<file path="config.mk">
export PLATFORM = asap7
export DESIGN_NAME = decode_issue
export DESIGN_NICKNAME = d
export VERILOG_FILES = /design/src/rtl/decode_issue_pkg.sv /design/src/rtl/decode_issue_regfile_2r1w.sv /design/src/rtl/decode_issue.sv
export SDC_FILE = /design/constraint.sdc
export NUM_CORES = 1
export LEC_CHECK = 0
export ABC_CLOCK_PERIOD_IN_PS = 370
export BUFFER_PORTS_ARGS = -buffer_cell BUFx2_ASAP7_75t_R
export CAP_MARGIN = 20
export CORE_MARGIN = 1.5
export CORE_UTILIZATION = 53
export CORNER = TC
export CTS_BUF_LIST = BUFx8_ASAP7_75t_R BUFx16f_ASAP7_75t_R
export DETAILED_ROUTE_END_ITERATION = 8
export MAX_ROUTING_LAYER = M5
export PLACE_DENSITY = 0.72
export SLEW_MARGIN = 20
export SYNTH_ARGS = -nofsm -noshare
export SYNTH_HDL_FRONTEND = slang
export SYNTH_SLANG_ARGS = --single-unit
</file>
<file path="constraint.sdc">
# times in ps, capacitances in fF
create_clock -name clk -period 370 [get_ports clk]
set_input_delay 37 -clock clk [delete_from_list [all_inputs] [get_ports clk]]
set_output_delay 37 -clock clk [all_outputs]
set_load 5 [all_outputs]
</file>
<file path="src/rtl/decode_issue_pkg.sv">
// Shared instruction-format, opcode and ALU-control definitions for the decode/issue
// stage and the downstream ALU.
package decode_issue_pkg;

  localparam logic [3:0] OPC_ADD  = 4'b0001;
  localparam logic [3:0] OPC_NAND = 4'b0010;
  localparam logic [3:0] OPC_SUB  = 4'b0011;

  localparam logic [1:0] CZ_UNCOND = 2'b00;
  localparam logic [1:0] CZ_COND_Z = 2'b01;
  localparam logic [1:0] CZ_COND_C = 2'b10;
  localparam logic [1:0] CZ_RSVD   = 2'b11;

  localparam logic [1:0] ALU_OP_ADD  = 2'b00;
  localparam logic [1:0] ALU_OP_NAND = 2'b01;
  localparam logic [1:0] ALU_OP_SUB  = 2'b10;

  localparam int ALUC_CZ10_BIT  = 5;
  localparam int ALUC_CZ01_BIT  = 4;
  localparam int ALUC_OP_LSB    = 2;
  localparam int ALUC_EN_BIT    = 1;
  localparam int ALUC_CARRY_BIT = 0;

  typedef struct packed {
    logic [3:0] opcode;
    logic [2:0] ra;
    logic [2:0] rb;
    logic [2:0] rc;
    logic [1:0] cz;
  } instr_fields_t;

  typedef struct packed {
    logic       legal;
    logic [5:0] ctrl;
  } dec_t;

  // Bit 2 of the instruction word carries no meaning and is dropped here.
  function automatic instr_fields_t split_instr(logic [15:0] w);
    instr_fields_t f;
    f.opcode = w[15:12];
    f.ra     = w[11:9];
    f.rb     = w[8:6];
    f.rc     = w[5:3];
    f.cz     = w[1:0];
    return f;
  endfunction

  function automatic dec_t decode_ctrl(instr_fields_t f);
    dec_t       d;
    logic [1:0] op;
    logic       carry_upd;
    d         = '0;
    d.legal   = 1'b1;
    op        = ALU_OP_ADD;
    carry_upd = 1'b1;
    case (f.opcode)
      OPC_ADD:  op = ALU_OP_ADD;
      OPC_NAND: begin
        op        = ALU_OP_NAND;
        carry_upd = 1'b0;
      end
      OPC_SUB:  op = ALU_OP_SUB;
      default:  d.legal = 1'b0;
    endcase
    if (f.cz == CZ_RSVD) d.legal = 1'b0;
    if (d.legal) begin
      d.ctrl[ALUC_CZ10_BIT]        = (f.cz == CZ_COND_C);
      d.ctrl[ALUC_CZ01_BIT]        = (f.cz == CZ_COND_Z);
      d.ctrl[ALUC_OP_LSB +: 2]     = op;
      d.ctrl[ALUC_EN_BIT]          = 1'b1;
      d.ctrl[ALUC_CARRY_BIT]       = carry_upd;
    end
    return d;
  endfunction

endpackage

</file>
<file path="src/rtl/decode_issue_regfile_2r1w.sv">
// Architectural register file: two combinational read ports, one write port,
// with write-to-read bypass so a retiring value is visible in the same cycle.
module regfile_2r1w #(
  parameter int NREGS = 8,
  parameter int AW    = 3,
  parameter int DW    = 16
) (
  input  logic          clk,
  input  logic          reset_n,
  input  logic          we,
  input  logic [AW-1:0] waddr,
  input  logic [DW-1:0] wdata,
  input  logic [AW-1:0] raddr_a,
  input  logic [AW-1:0] raddr_b,
  output logic [DW-1:0] rdata_a,
  output logic [DW-1:0] rdata_b
);

  logic [DW-1:0] regs [NREGS];

  always_ff @(posedge clk or negedge reset_n) begin
    if (!reset_n) begin
      regs <= '{default: '0};
    end else if (we) begin
      regs[waddr] <= wdata;
    end
  end

  assign rdata_a = (we && (waddr == raddr_a)) ? wdata : regs[raddr_a];
  assign rdata_b = (we && (waddr == raddr_b)) ? wdata : regs[raddr_b];

endmodule

</file>
<file path="src/rtl/decode_issue.sv">
// Decode/issue stage: splits the instruction, tracks outstanding destinations in a
// pending scoreboard, stalls on RAW/WAW hazards and registers the decoded operands.
module decode_issue
  import decode_issue_pkg::*;
#(
  parameter int NREGS = 8
) (
  input  logic        clk,
  input  logic        reset_n,
  input  logic        in_valid,
  input  logic [15:0] in_instr,
  output logic        in_ready,
  output logic        out_valid,
  input  logic        out_ready,
  output logic [15:0] out_a,
  output logic [15:0] out_b,
  output logic [5:0]  out_alu_control,
  output logic [2:0]  out_dest,
  output logic        out_illegal,
  input  logic        wb_done,
  input  logic        wb_en,
  input  logic [2:0]  wb_addr,
  input  logic [15:0] wb_data,
  output logic        err_sticky
);

  localparam int AW = 3;

  instr_fields_t    f;
  dec_t             dec;
  logic [15:0]      rd_a;
  logic [15:0]      rd_b;
  logic [NREGS-1:0] pending;
  logic [NREGS-1:0] pend_clr;
  logic [NREGS-1:0] pend_set;
  logic             raw_a;
  logic             raw_b;
  logic             waw;
  logic             stall;
  logic             accept;

  assign f   = split_instr(in_instr);
  assign dec = decode_ctrl(f);

  regfile_2r1w #(
    .NREGS (NREGS),
    .AW    (AW),
    .DW    (16)
  ) u_regfile (
    .clk     (clk),
    .reset_n (reset_n),
    .we      (wb_done & wb_en),
    .waddr   (wb_addr),
    .wdata   (wb_data),
    .raddr_a (f.ra),
    .raddr_b (f.rb),
    .rdata_a (rd_a),
    .rdata_b (rd_b)
  );

  always_comb begin
    pend_clr = '0;
    if (wb_done) pend_clr[wb_addr] = 1'b1;
  end

  // A source retiring this cycle is already forwarded, so it no longer blocks.
  // WAW blocks unconditionally, which also means any same-cycle retire to rc
  // cannot belong to an older in-flight write, so the new set always wins.
  assign raw_a = pending[f.ra] & ~pend_clr[f.ra];
  assign raw_b = pending[f.rb] & ~pend_clr[f.rb];
  assign waw   = pending[f.rc];
  assign stall = raw_a | raw_b | waw;

  assign in_ready = reset_n & ~stall & (~out_valid | out_ready);
  assign accept   = in_valid & in_ready;

  always_comb begin
    pend_set = '0;
    if (accept && dec.legal) pend_set[f.rc] = 1'b1;
  end

  always_ff @(posedge clk or negedge reset_n) begin
    if (!reset_n) begin
      pending <= '0;
    end else begin
      pending <= (pending & ~pend_clr) | pend_set;
    end
  end

  always_ff @(posedge clk or negedge reset_n) begin
    if (!reset_n) begin
      out_valid       <= 1'b0;
      out_illegal     <= 1'b0;
      out_a           <= '0;
      out_b           <= '0;
      out_alu_control <= '0;
      out_dest        <= '0;
      err_sticky      <= 1'b0;
    end else if (accept) begin
      out_valid       <= 1'b1;
      out_illegal     <= ~dec.legal;
      out_a           <= rd_a;
      out_b           <= rd_b;
      out_alu_control <= dec.ctrl;
      out_dest        <= f.rc;
      if (!dec.legal) err_sticky <= 1'b1;
    end else if (out_ready) begin
      out_valid <= 1'b0;
    end
  end

endmodule
</file>
== After elaboration in Yosys (flattened, before gate mapping) ==
Cells that the tools add are included.

* Bits in registers: 180
* Input bits: 41
* Output and inout port bits: 45
* Logic and storage cells: 97

* Magnitude comparators: 10
* Equal/unequal tests: 8
* Mux-type cells: 34
* Bitwise gates (word level): 20
* Reduce and logical (&&, ||, !) cells: 9

{| class="wikitable"
|+ Operators with widths
! kind !! number
|-
| 128-bit bitwise mux || 1
|-
| 16-bit 2-to-1 mux || 7
|-
| 16-bit binary-select mux with 3-bit select || 2
|-
| 16-bit demux with 3-bit select || 1
|-
| 3-bit by 4-bit < comparator with 1-bit output, second input constant || 4
|-
| 8-bit 2-to-1 mux || 2
|-
| 1-bit binary-select mux with 3-bit select || 5
|-
| 4-bit >= comparator, second input constant || 3
|-
| 1-bit 2-to-1 mux || 12
|-
| 3-bit NOT with 4-bit output || 3
|-
| 8-bit bitwise AND || 1
|-
| 4-bit by 2-bit == test with 1-bit output, second input constant || 2
|-
| 8-bit NOT || 1
|-
| 8-bit bitwise OR || 1
|-
| 1-bit bitwise AND || 6
|-
| 1-bit demux with 3-bit select || 2
|-
| 3-bit == test || 2
|-
| 3-bit by 1-bit >= comparator with 1-bit output, second input constant || 2
|-
| 1-bit logical AND || 6
|-
| 6-bit 2-to-1 mux || 1
|-
| 1-bit NOT || 5
|-
| 2-bit == test, second input constant || 2
|-
| 4-bit by 1-bit == test with 1-bit output, second input constant || 1
|-
| 4-bit by 1-bit < comparator with 1-bit output, second input constant || 1
|-
| other kinds (6) || 8
|}

== Logic depth before layout (Yosys ltp) ==
Gate-level depths: netlist of run 1.

* Word-level depth: 18
* Depth in mapped cells: 9
* Mapped depth without buffers: 7

== Cells and area by module ==
Synthesis of run 1 repeated with hierarchy kept, for this count alone.

* Cell total of the unflattened synthesis: 1250
* Area, all modules: 168.953 µm²

{| class="wikitable"
|+ By module, submodules not included
! module !! times used !! cells each !! area each (µm²) !! sequential area each (µm²)
|-
| regfile_2r1w || 1 || 953 || 127.765 || 48.522
|-
| decode_issue || 1 || 297 || 41.188 || 19.712
|}

== Worst setup path before layout of run 1 ==
OpenSTA, ideal clock, no wires.

* Kind: flip-flop to flip-flop
* Start: register pending[1]
* End: register pending[4]
* Setup time: 21.5 ps
* Arrival time: 303.9 ps
* Data required time: 348.5 ps
* Setup slack: 44.6 ps
* Stages on the path, launching flop included: 9
* Path buffers: 1
* Period minus slack after synthesis: 325.4 ps
* Cells stage by stage: DFFASRHQNx1 -> NAND2x1 -> OA211x2 -> OA21x2 -> OR4x1 -> AO211x2 -> BUFx4f -> OR5x1 -> NAND2x1

* Cells in the longest elaborated chain, start to end: 12
* Elaborated cells on any way between the ends: 17
* Classes of those cells: mux (7); bitwise (9); reduce/logical (1)

{| class="wikitable"
|+ Ends and longest elaborated chain
! item !! RTL line !! text
|-
| start, declared || decode_issue.sv:33 || <nowiki>logic [NREGS-1:0] pending;</nowiki>
|-
| start signal, assigned || decode_issue.sv:86 || <nowiki>pending <= (pending & ~pend_clr) | pend_set;</nowiki>
|-
| 1-bit binary-select mux with 3-bit select (on tied branches) || decode_issue.sv:69, decode_issue.sv:70 ||
|-
| 1-bit 2-to-1 mux (on tied branches) || decode_issue.sv:69, decode_issue.sv:70 ||
|-
| 1-bit bitwise AND (on tied branches) || decode_issue.sv:69, decode_issue.sv:70 ||
|-
| 1-bit bitwise OR || decode_issue.sv:72 || <nowiki>assign stall = raw_a | raw_b | waw;</nowiki>
|-
| 1-bit bitwise OR (*) || decode_issue.sv:72 ||
|-
| 1-bit NOT (*) || decode_issue.sv:74 || <nowiki>assign in_ready = reset_n & ~stall & (~out_valid | out_ready);</nowiki>
|-
| 1-bit bitwise AND (*) (2 in series) || decode_issue.sv:74 ||
|-
| 1-bit bitwise AND (*) || decode_issue.sv:75 || <nowiki>assign accept = in_valid & in_ready;</nowiki>
|-
| 1-bit logical AND (*) || decode_issue.sv:79 || <nowiki>if (accept && dec.legal) pend_set[f.rc] = 1'b1;</nowiki>
|-
| 8-bit 2-to-1 mux (*) || decode_issue.sv:79 ||
|-
| 8-bit bitwise OR (*) || decode_issue.sv:86 ||
|}

Every way passes the cells marked *; elsewhere a longest branch is shown, timed or not. The select of a mux whose other input is x is not followed.
A chain may end at the register's enable or synchronous reset.

== Worst setup path in the final report of run 1 ==
* Start: register pending[3]
* End: output port in_ready

* Cells in the longest elaborated chain, start to end: 8
* Elaborated cells on any way between the ends: 13
* Classes of those cells: mux (6); bitwise (7)

{| class="wikitable"
|+ Ends and longest elaborated chain
! item !! RTL line !! text
|-
| 1-bit binary-select mux with 3-bit select (on tied branches) || decode_issue.sv:69, decode_issue.sv:70 ||
|-
| 1-bit 2-to-1 mux (on tied branches) || decode_issue.sv:69, decode_issue.sv:70 ||
|-
| 1-bit bitwise AND (on tied branches) || decode_issue.sv:69, decode_issue.sv:70 ||
|-
| 1-bit bitwise OR || decode_issue.sv:72 ||
|-
| 1-bit bitwise OR (*) || decode_issue.sv:72 ||
|-
| 1-bit NOT (*) || decode_issue.sv:74 ||
|-
| 1-bit bitwise AND (*) (2 in series) || decode_issue.sv:74 ||
|-
| end, declared || decode_issue.sv:12 || <nowiki>output logic in_ready,</nowiki>
|}

Marks and branches as above.

==> results of run 1 <==
## registers in the layout, summed over array words and instances (netlist names)
signal / cells
out_alu_control: 6
out_valid: 1
u_regfile.regs: 128
out_a: 16
out_b: 16
pending: 8
err_sticky: 1
out_dest: 3
out_illegal: 1
## layer usage
layer	vias to the layer above	wire length, um	track usage [%]
M5	0	95	2.27
M4	89	472	2.32
M6	0	0	-
M1	4552	-	-
M3	835	1830	22.3
M2	6744	1340	25.8
M7	-	0	-
## synth_stat cells
cell type | count | share of area [%]
AO21x1 | 234 | 13
DFFASRHQNx1 | 180 | 42
NAND2x1 | 155 | 8.4
INVx1 | 147 | 4.0
NOR2x1 | 147 | 7.9
OA211x2 | 136 | 9.8
BUFx2 | 105 | 4.7
OR3x1 | 44 | 2.4
OA21x2 | 41 | 2.6
AND3x1 | 26 | 1.4
OR4x1 | 8 | 0.50
OR5x1 | 6 | 0.43
XOR2x2 | 6 | 0.59
AND2x2 | 5 | 0.27
AOI21x1 | 4 | 0.29
OAI21x1 | 3 | 0.22
OR2x2 | 3 | 0.16
AND4x1 | 2 | 0.13
AND5x1 | 2 | 0.14
AO22x1 | 2 | 0.16
AOI211x1 | 2 | 0.22
BUFx4f | 2 | 0.14
NOR3x1 | 2 | 0.20
AO211x2 | 1 | 0.14
AO221x1 | 1 | 0.090
BUFx3 | 1 | 0.054
BUFx6f | 1 | 0.090
INVx2 | 1 | 0.036
OA31x2 | 1 | 0.14
TIEHIx1 | 1 | 0.027
## power by group through the flow
| stage | Sequential (mW) | Combinational, mW | Clock, mW |
|---|---|---|---|
| after floorplan | 0.886 | 0.671 | 0 |
| after global placement | 0.904 | 0.807 | 0 |
| after detailed placement | 0.903 | 0.817 | 0 |
| after CTS | 0.894 | 0.826 | 0.602 |
| after global routing | 0.905 | 0.865 | 0.618 |
| final | 0.893 | 0.827 | 0.598 |
## worst max-delay path: stages (launching register included)
cell and delay (ps):
DFFASRHQNx1 74, NAND2x1 12, OA211x2 38, OA21x2 24
OR4x1 41, AOI211x1 26, BUFx3 31
## what timing repair did
action	CTS	global route
hold endpoints to repair	143	0
setup buffers	3	0
resized for setup	2	0
pin swaps	2	2
hold buffers	31	0
setup endpoints to repair	1	1
## worst max path at each step
stage,startpoint,end,slack (ps),cells past startpoint
after global placement,in_instr[9],err_sticky$_DFFE_PN0P_,15,9
after detailed placement,in_instr[9],err_sticky$_DFFE_PN0P_,11,9
after global routing,pending[3]$_DFF_PN0_,in_ready,-5,6
after floorplan,pending[1]$_DFF_PN0_,pending[4]$_DFF_PN0_,45,8
final,pending[3]$_DFF_PN0_,in_ready,6,6
after CTS,pending[3]$_DFF_PN0_,in_ready,0.9,6
## kinds of logic after synthesis
family          share of synthesized area [%]
compound gates                           26.3
simple gates                             21.9
buf+inv                                  9.02
flops                                    42.1
xor+xnor                                0.594
other cells                            0.0270
## per-stage QoR
stage,area (um2),worst slack (ps)
finish,186,6.27
global route,186,-4.59
CTS,186,0.882
detailed placement,176,11.2
global placement,176,15.2
floorplan,170,44.6
## area by class of cell
type / instances / area share [%]
clock inverter: 14 / 1.03
tie: 180 / 4.24
timing repair buffer: 155 / 7.00
sequential: 180 / 36.8
clock buffer: 17 / 2.86
tap: 128 / 2.01
inverter: 148 / 3.50
multi-input combinational: 831 / 42.6
==> results.cfg, run 1 <==
[outcome]
outcome = complete, no violations

[power_and_ir_drop]
pwr-share-comb_pct = 35.7
power_frac_seq_pct = 38.5
powerDensity_nw_per_um2 = 12500
clock_power_share_pct = 25.8
peakVddDrop_mv = 5.02
power.switching_mw = 0.833
swShare_pct = 35.9
total_power_mw = 2.32
p_int_mw = 1.49
p_leak_nw = 123

[worst_setup_path]
r2r-end = out_b[15]$_DFFE_PN0P_
reg2reg_depth = 9
path_class = reg2out
rrSetupSlack_ps = 16
worstSetupEndpointType = output pin
cp.required_ps = 333
arrival_ps = 327
start_kind = flip-flop
cp_max_fo = 4
rr_startpoint = pending[1]$_DFF_PN0_

[sta]
fmax_mhz = 2750
period_minus_slack_ps = 364
tns_ps = 0
hold_ws_ps = 3.19
grt_setup_unrepaired = yes
hold_viol = 0
finalMaxSlewViolations = 0
fin_worst_skew_ps = 6.57
fin_crit_sh_pct = 98.3
relSlewSlack_pct = 35.9
worstMarginPinSlew_ps = 205
setup_viol = 0

[route]
drtAntennaViolNets = 0
dr.pass1.iters = 4
vias = 12200
drcViolationCount = 0
routed_wl_um = 3740
drt_iter0_markers = 365
vias_per_cell = 7.39
wl_per_cell_um = 2.26

[yosys]
synth_seq_area_share_pct = 42.1
syn_area_per_cell_um2 = 0.128
ys_types = 30
ys_warn_count = 1
netlist_area_um2 = 162
syn_inst = 1269
ys_ff_latch = 180

[grt]
grt_overflow = 0
grt_pass1_vias = 10700
grt_pass1_wl_um = 5690
grt_max_degree = 129
track_usage_pct = 14.1

[clock_tree]
cts_buffers = 17
cts.sinks = 180
clock-root-buffer = BUFx8
clockBufferDepth = 2
cts_tree = done
clk_pin_slew_ps = 16
clock_latency_ps = 81
cts_htree_levels = 4

[cells_and_area]
nets = 1554
num-fill-cells = 1701
finish.utilization_pct = 61.6
area_growth_syn_to_layout_pct = 14.6
mostFrequentLayoutCells = AO21x1 (234), DFFASRHQNx1 (180), TIEHIx1 (180)
regArea_um2 = 68.2
final_layout_size_suffix_gt1_share_pct = 25.0
final_common_cell = AO21x1
diodes = 0
fin_cells = 1653
multi_input_area_um2 = 79.0

[die]
die_y_um = 20.5
initial_core_util_pct = 53.7
die_w_um = 20.5
rows = 64
core_um2 = 301
die-area_um2 = 419
ios = 86

[hold_path]
whs_endpoint = out_alu_control[2]$_DFFE_PN0P_
min_from = in_instr[12]
holdPathStages = 4
hold_path_class = in2reg

[placed_design]
place_congestion = 0.668
dp_hpwl_um = 2380
dpl.cell_count = 1589
io_buffers = 84

[job]
drv_cap = 0
No activity file was read; power rests on OpenSTA's default activity.
==> run 2: changes to the inputs <==
--- a/config.mk
+++ b/config.mk
@@ -6,7 +6,7 @@
 export NUM_CORES = 1
 export LEC_CHECK = 0
 export ABC_CLOCK_PERIOD_IN_PS = 370
-export BUFFER_PORTS_ARGS = -buffer_cell BUFx2_ASAP7_75t_R
+export BUFFER_PORTS_ARGS = -buffer_cell BUFx4_ASAP7_75t_R
 export CAP_MARGIN = 20
 export CORE_MARGIN = 1.5
 export CORE_UTILIZATION = 53
==> run 2 against run 1 <==
Register-to-register slack lost 7 ps. Critical endpoint is now out_b[9]$_DFFE_PN0P_. Cell area rose by 1.5%. Maximum frequency fell by 3.5%. Clock power up 2%. Via count is 1.0% lower. Die area unchanged. Sequential power is essentially flat. The flow now finishes with violations (max-slew violations, negative setup slack). Combinational power is 5.6% higher. Wire length barely moved.
==> results.cfg, run 2 (synthesis results as in run 1) <==
[outcome]
outcome = complete, but fails checks
violations = max-slew violations, negative setup slack

[hold_path]
whs_endpoint = out_alu_control[5]$_DFFE_PN0P_
holdPathStages = 3
min_from = in_instr[1]
hold_path_class = in2reg

[cells_and_area]
final_common_cell = AO21x1
finish.utilization_pct = 62.5
regMostFlops = u_regfile.regs
largest_reg_flops = 128
mostFrequentLayoutCells = AO21x1 (234), DFFASRHQNx1 (180), TIEHIx1 (180)
nets = 1546
final_layout_size_suffix_gt1_share_pct = 24.6
fin_cells = 1645
area_growth_syn_to_layout_pct = 16.4
diodes = 0
reg_top3 = u_regfile.regs x128, out_a x16, out_b x16

[sta]
fin_crit_sh_pct = 102
fin_worst_skew_ps = 10.9
worstMarginPinSlew_ps = 405
grt_setup_unrepaired = yes
relSlewSlack_pct = -26.5
finalWorstSetupSlack_ps = -7.03
hold_viol = 0
setup_viol = 3
period_minus_slack_ps = 377
fmax_mhz = 2650
finalMaxSlewViolations = 56

[placed_design]
dp_slack_ps = 7.84
place_congestion = 0.640
io_buffers = 84
dp_hpwl_um = 2320
dpl.cell_count = 1585

[grt]
grt_pass1_wl_um = 5680
grt_pass1_vias = 10500
grt_max_degree = 134
grt_overflow = 0
track_usage_pct = 14.1

[die]
die_w_um = 20.5
rows = 64
die-area_um2 = 419
die_y_um = 20.5
core_um2 = 301
initial_core_util_pct = 53.7
ios = 86

[clock_tree]
clock-root-buffer = BUFx8
cts.sinks = 180
cts_tree = done
cts_htree_levels = 4
clock_latency_ps = 85
cts_buffers = 17
clockBufferDepth = 2
clk_pin_slew_ps = 16

[worst_setup_path]
r2r-end = err_sticky$_DFFE_PN0P_
rrSetupSlack_ps = 8
arrival_ps = 443
cp_max_fo = 128
reg2reg_depth = 9
path_class = in2reg
start_kind = input port
cp.required_ps = 436
rr_startpoint = pending[1]$_DFF_PN0_
worstSetupEndpointType = flip-flop

[route]
drcViolationCount = 0
vias = 12100
drtAntennaViolNets = 0
routed_wl_um = 3740
dr.pass1.iters = 4
drt_iter0_markers = 411
vias_per_cell = 7.35
wl_per_cell_um = 2.28

[job]
drv_cap = 0

[power_and_ir_drop]
peakVddDrop_mv = 5.04
powerDensity_nw_per_um2 = 12600
p_leak_nw = 129
total_power_mw = 2.37
-- run 2: changes by cell type in the layout (fill, tap and decap cells not counted), sizes merged --
cell	delta
BUF	-7
CKINVDC	+2
INV	-3
-- run 2: what timing repair did --
action,4_1_cts,5_1_grt
pin swaps,7,1
hold buffers,23,1
setup endpoints to repair,1,3
hold endpoints to repair,124,1
gates cloned,0,0
resized for setup,3,1
setup buffers,4,1
-- run 2: worst max-delay path by stage --
stage / startpoint / endpoint / slack [ps] / depth (start not counted)
after floorplan: pending[1]$_DFF_PN0_ / pending[4]$_DFF_PN0_ / 45 / 8
after global placement: in_instr[9] / err_sticky$_DFFE_PN0P_ / 11 / 9
after detailed placement: in_instr[9] / err_sticky$_DFFE_PN0P_ / 8 / 9
after CTS: pending[3]$_DFF_PN0_ / in_ready / 0.8 / 6
after global routing: pending[7]$_DFF_PN0_ / in_ready / -7 / 6
final: in_instr[7] / out_b[9]$_DFFE_PN0P_ / -7 / 7
-- run 2: final cells by class --
cell class	count	area (um2)
fillers	1663	113
multi-input cells	831	79.0
flip-flops and latches	180	68.2
repair buffers	147	15.3
tie cells	180	7.87
inverters	148	6.49
clock buffers	18	5.48
well taps	128	3.73
clock inverters	13	2.27
-- run 2: power by group --
part           switching (mW)  internal, mW
sequential              0.145         0.745
combinational           0.416         0.457
clock                   0.269         0.338
-- run 2: per-layer routing --
layer	GRT usage, %	routed length [um]	up-vias
M4	2.56	480	97
M6	-	0	0
M3	22.0	1810	863
M5	2.10	97	0
M2	26.0	1350	6599
M1	-	-	4536
M7	-	0	-
-- run 2: through the flow --
stage,TNS [ps],instance area [um2],hold slack [ps]
6_report,-13.0,188,3.82
5_1_grt,-6.77,188,1.14
4_1_cts,0,188,1.66
3_5_place_dp,0,178,58.0
3_3_place_gp,0,178,57.9
2_1_floorplan,0,170,15.8
-- run 2: worst max-delay path: stages --
cell	delay (ps)
BUFx4	27
BUFx10	38
OA211x2	98
OR3x1	32
OA211x2	36
AO21x1	24
OA21x2	24
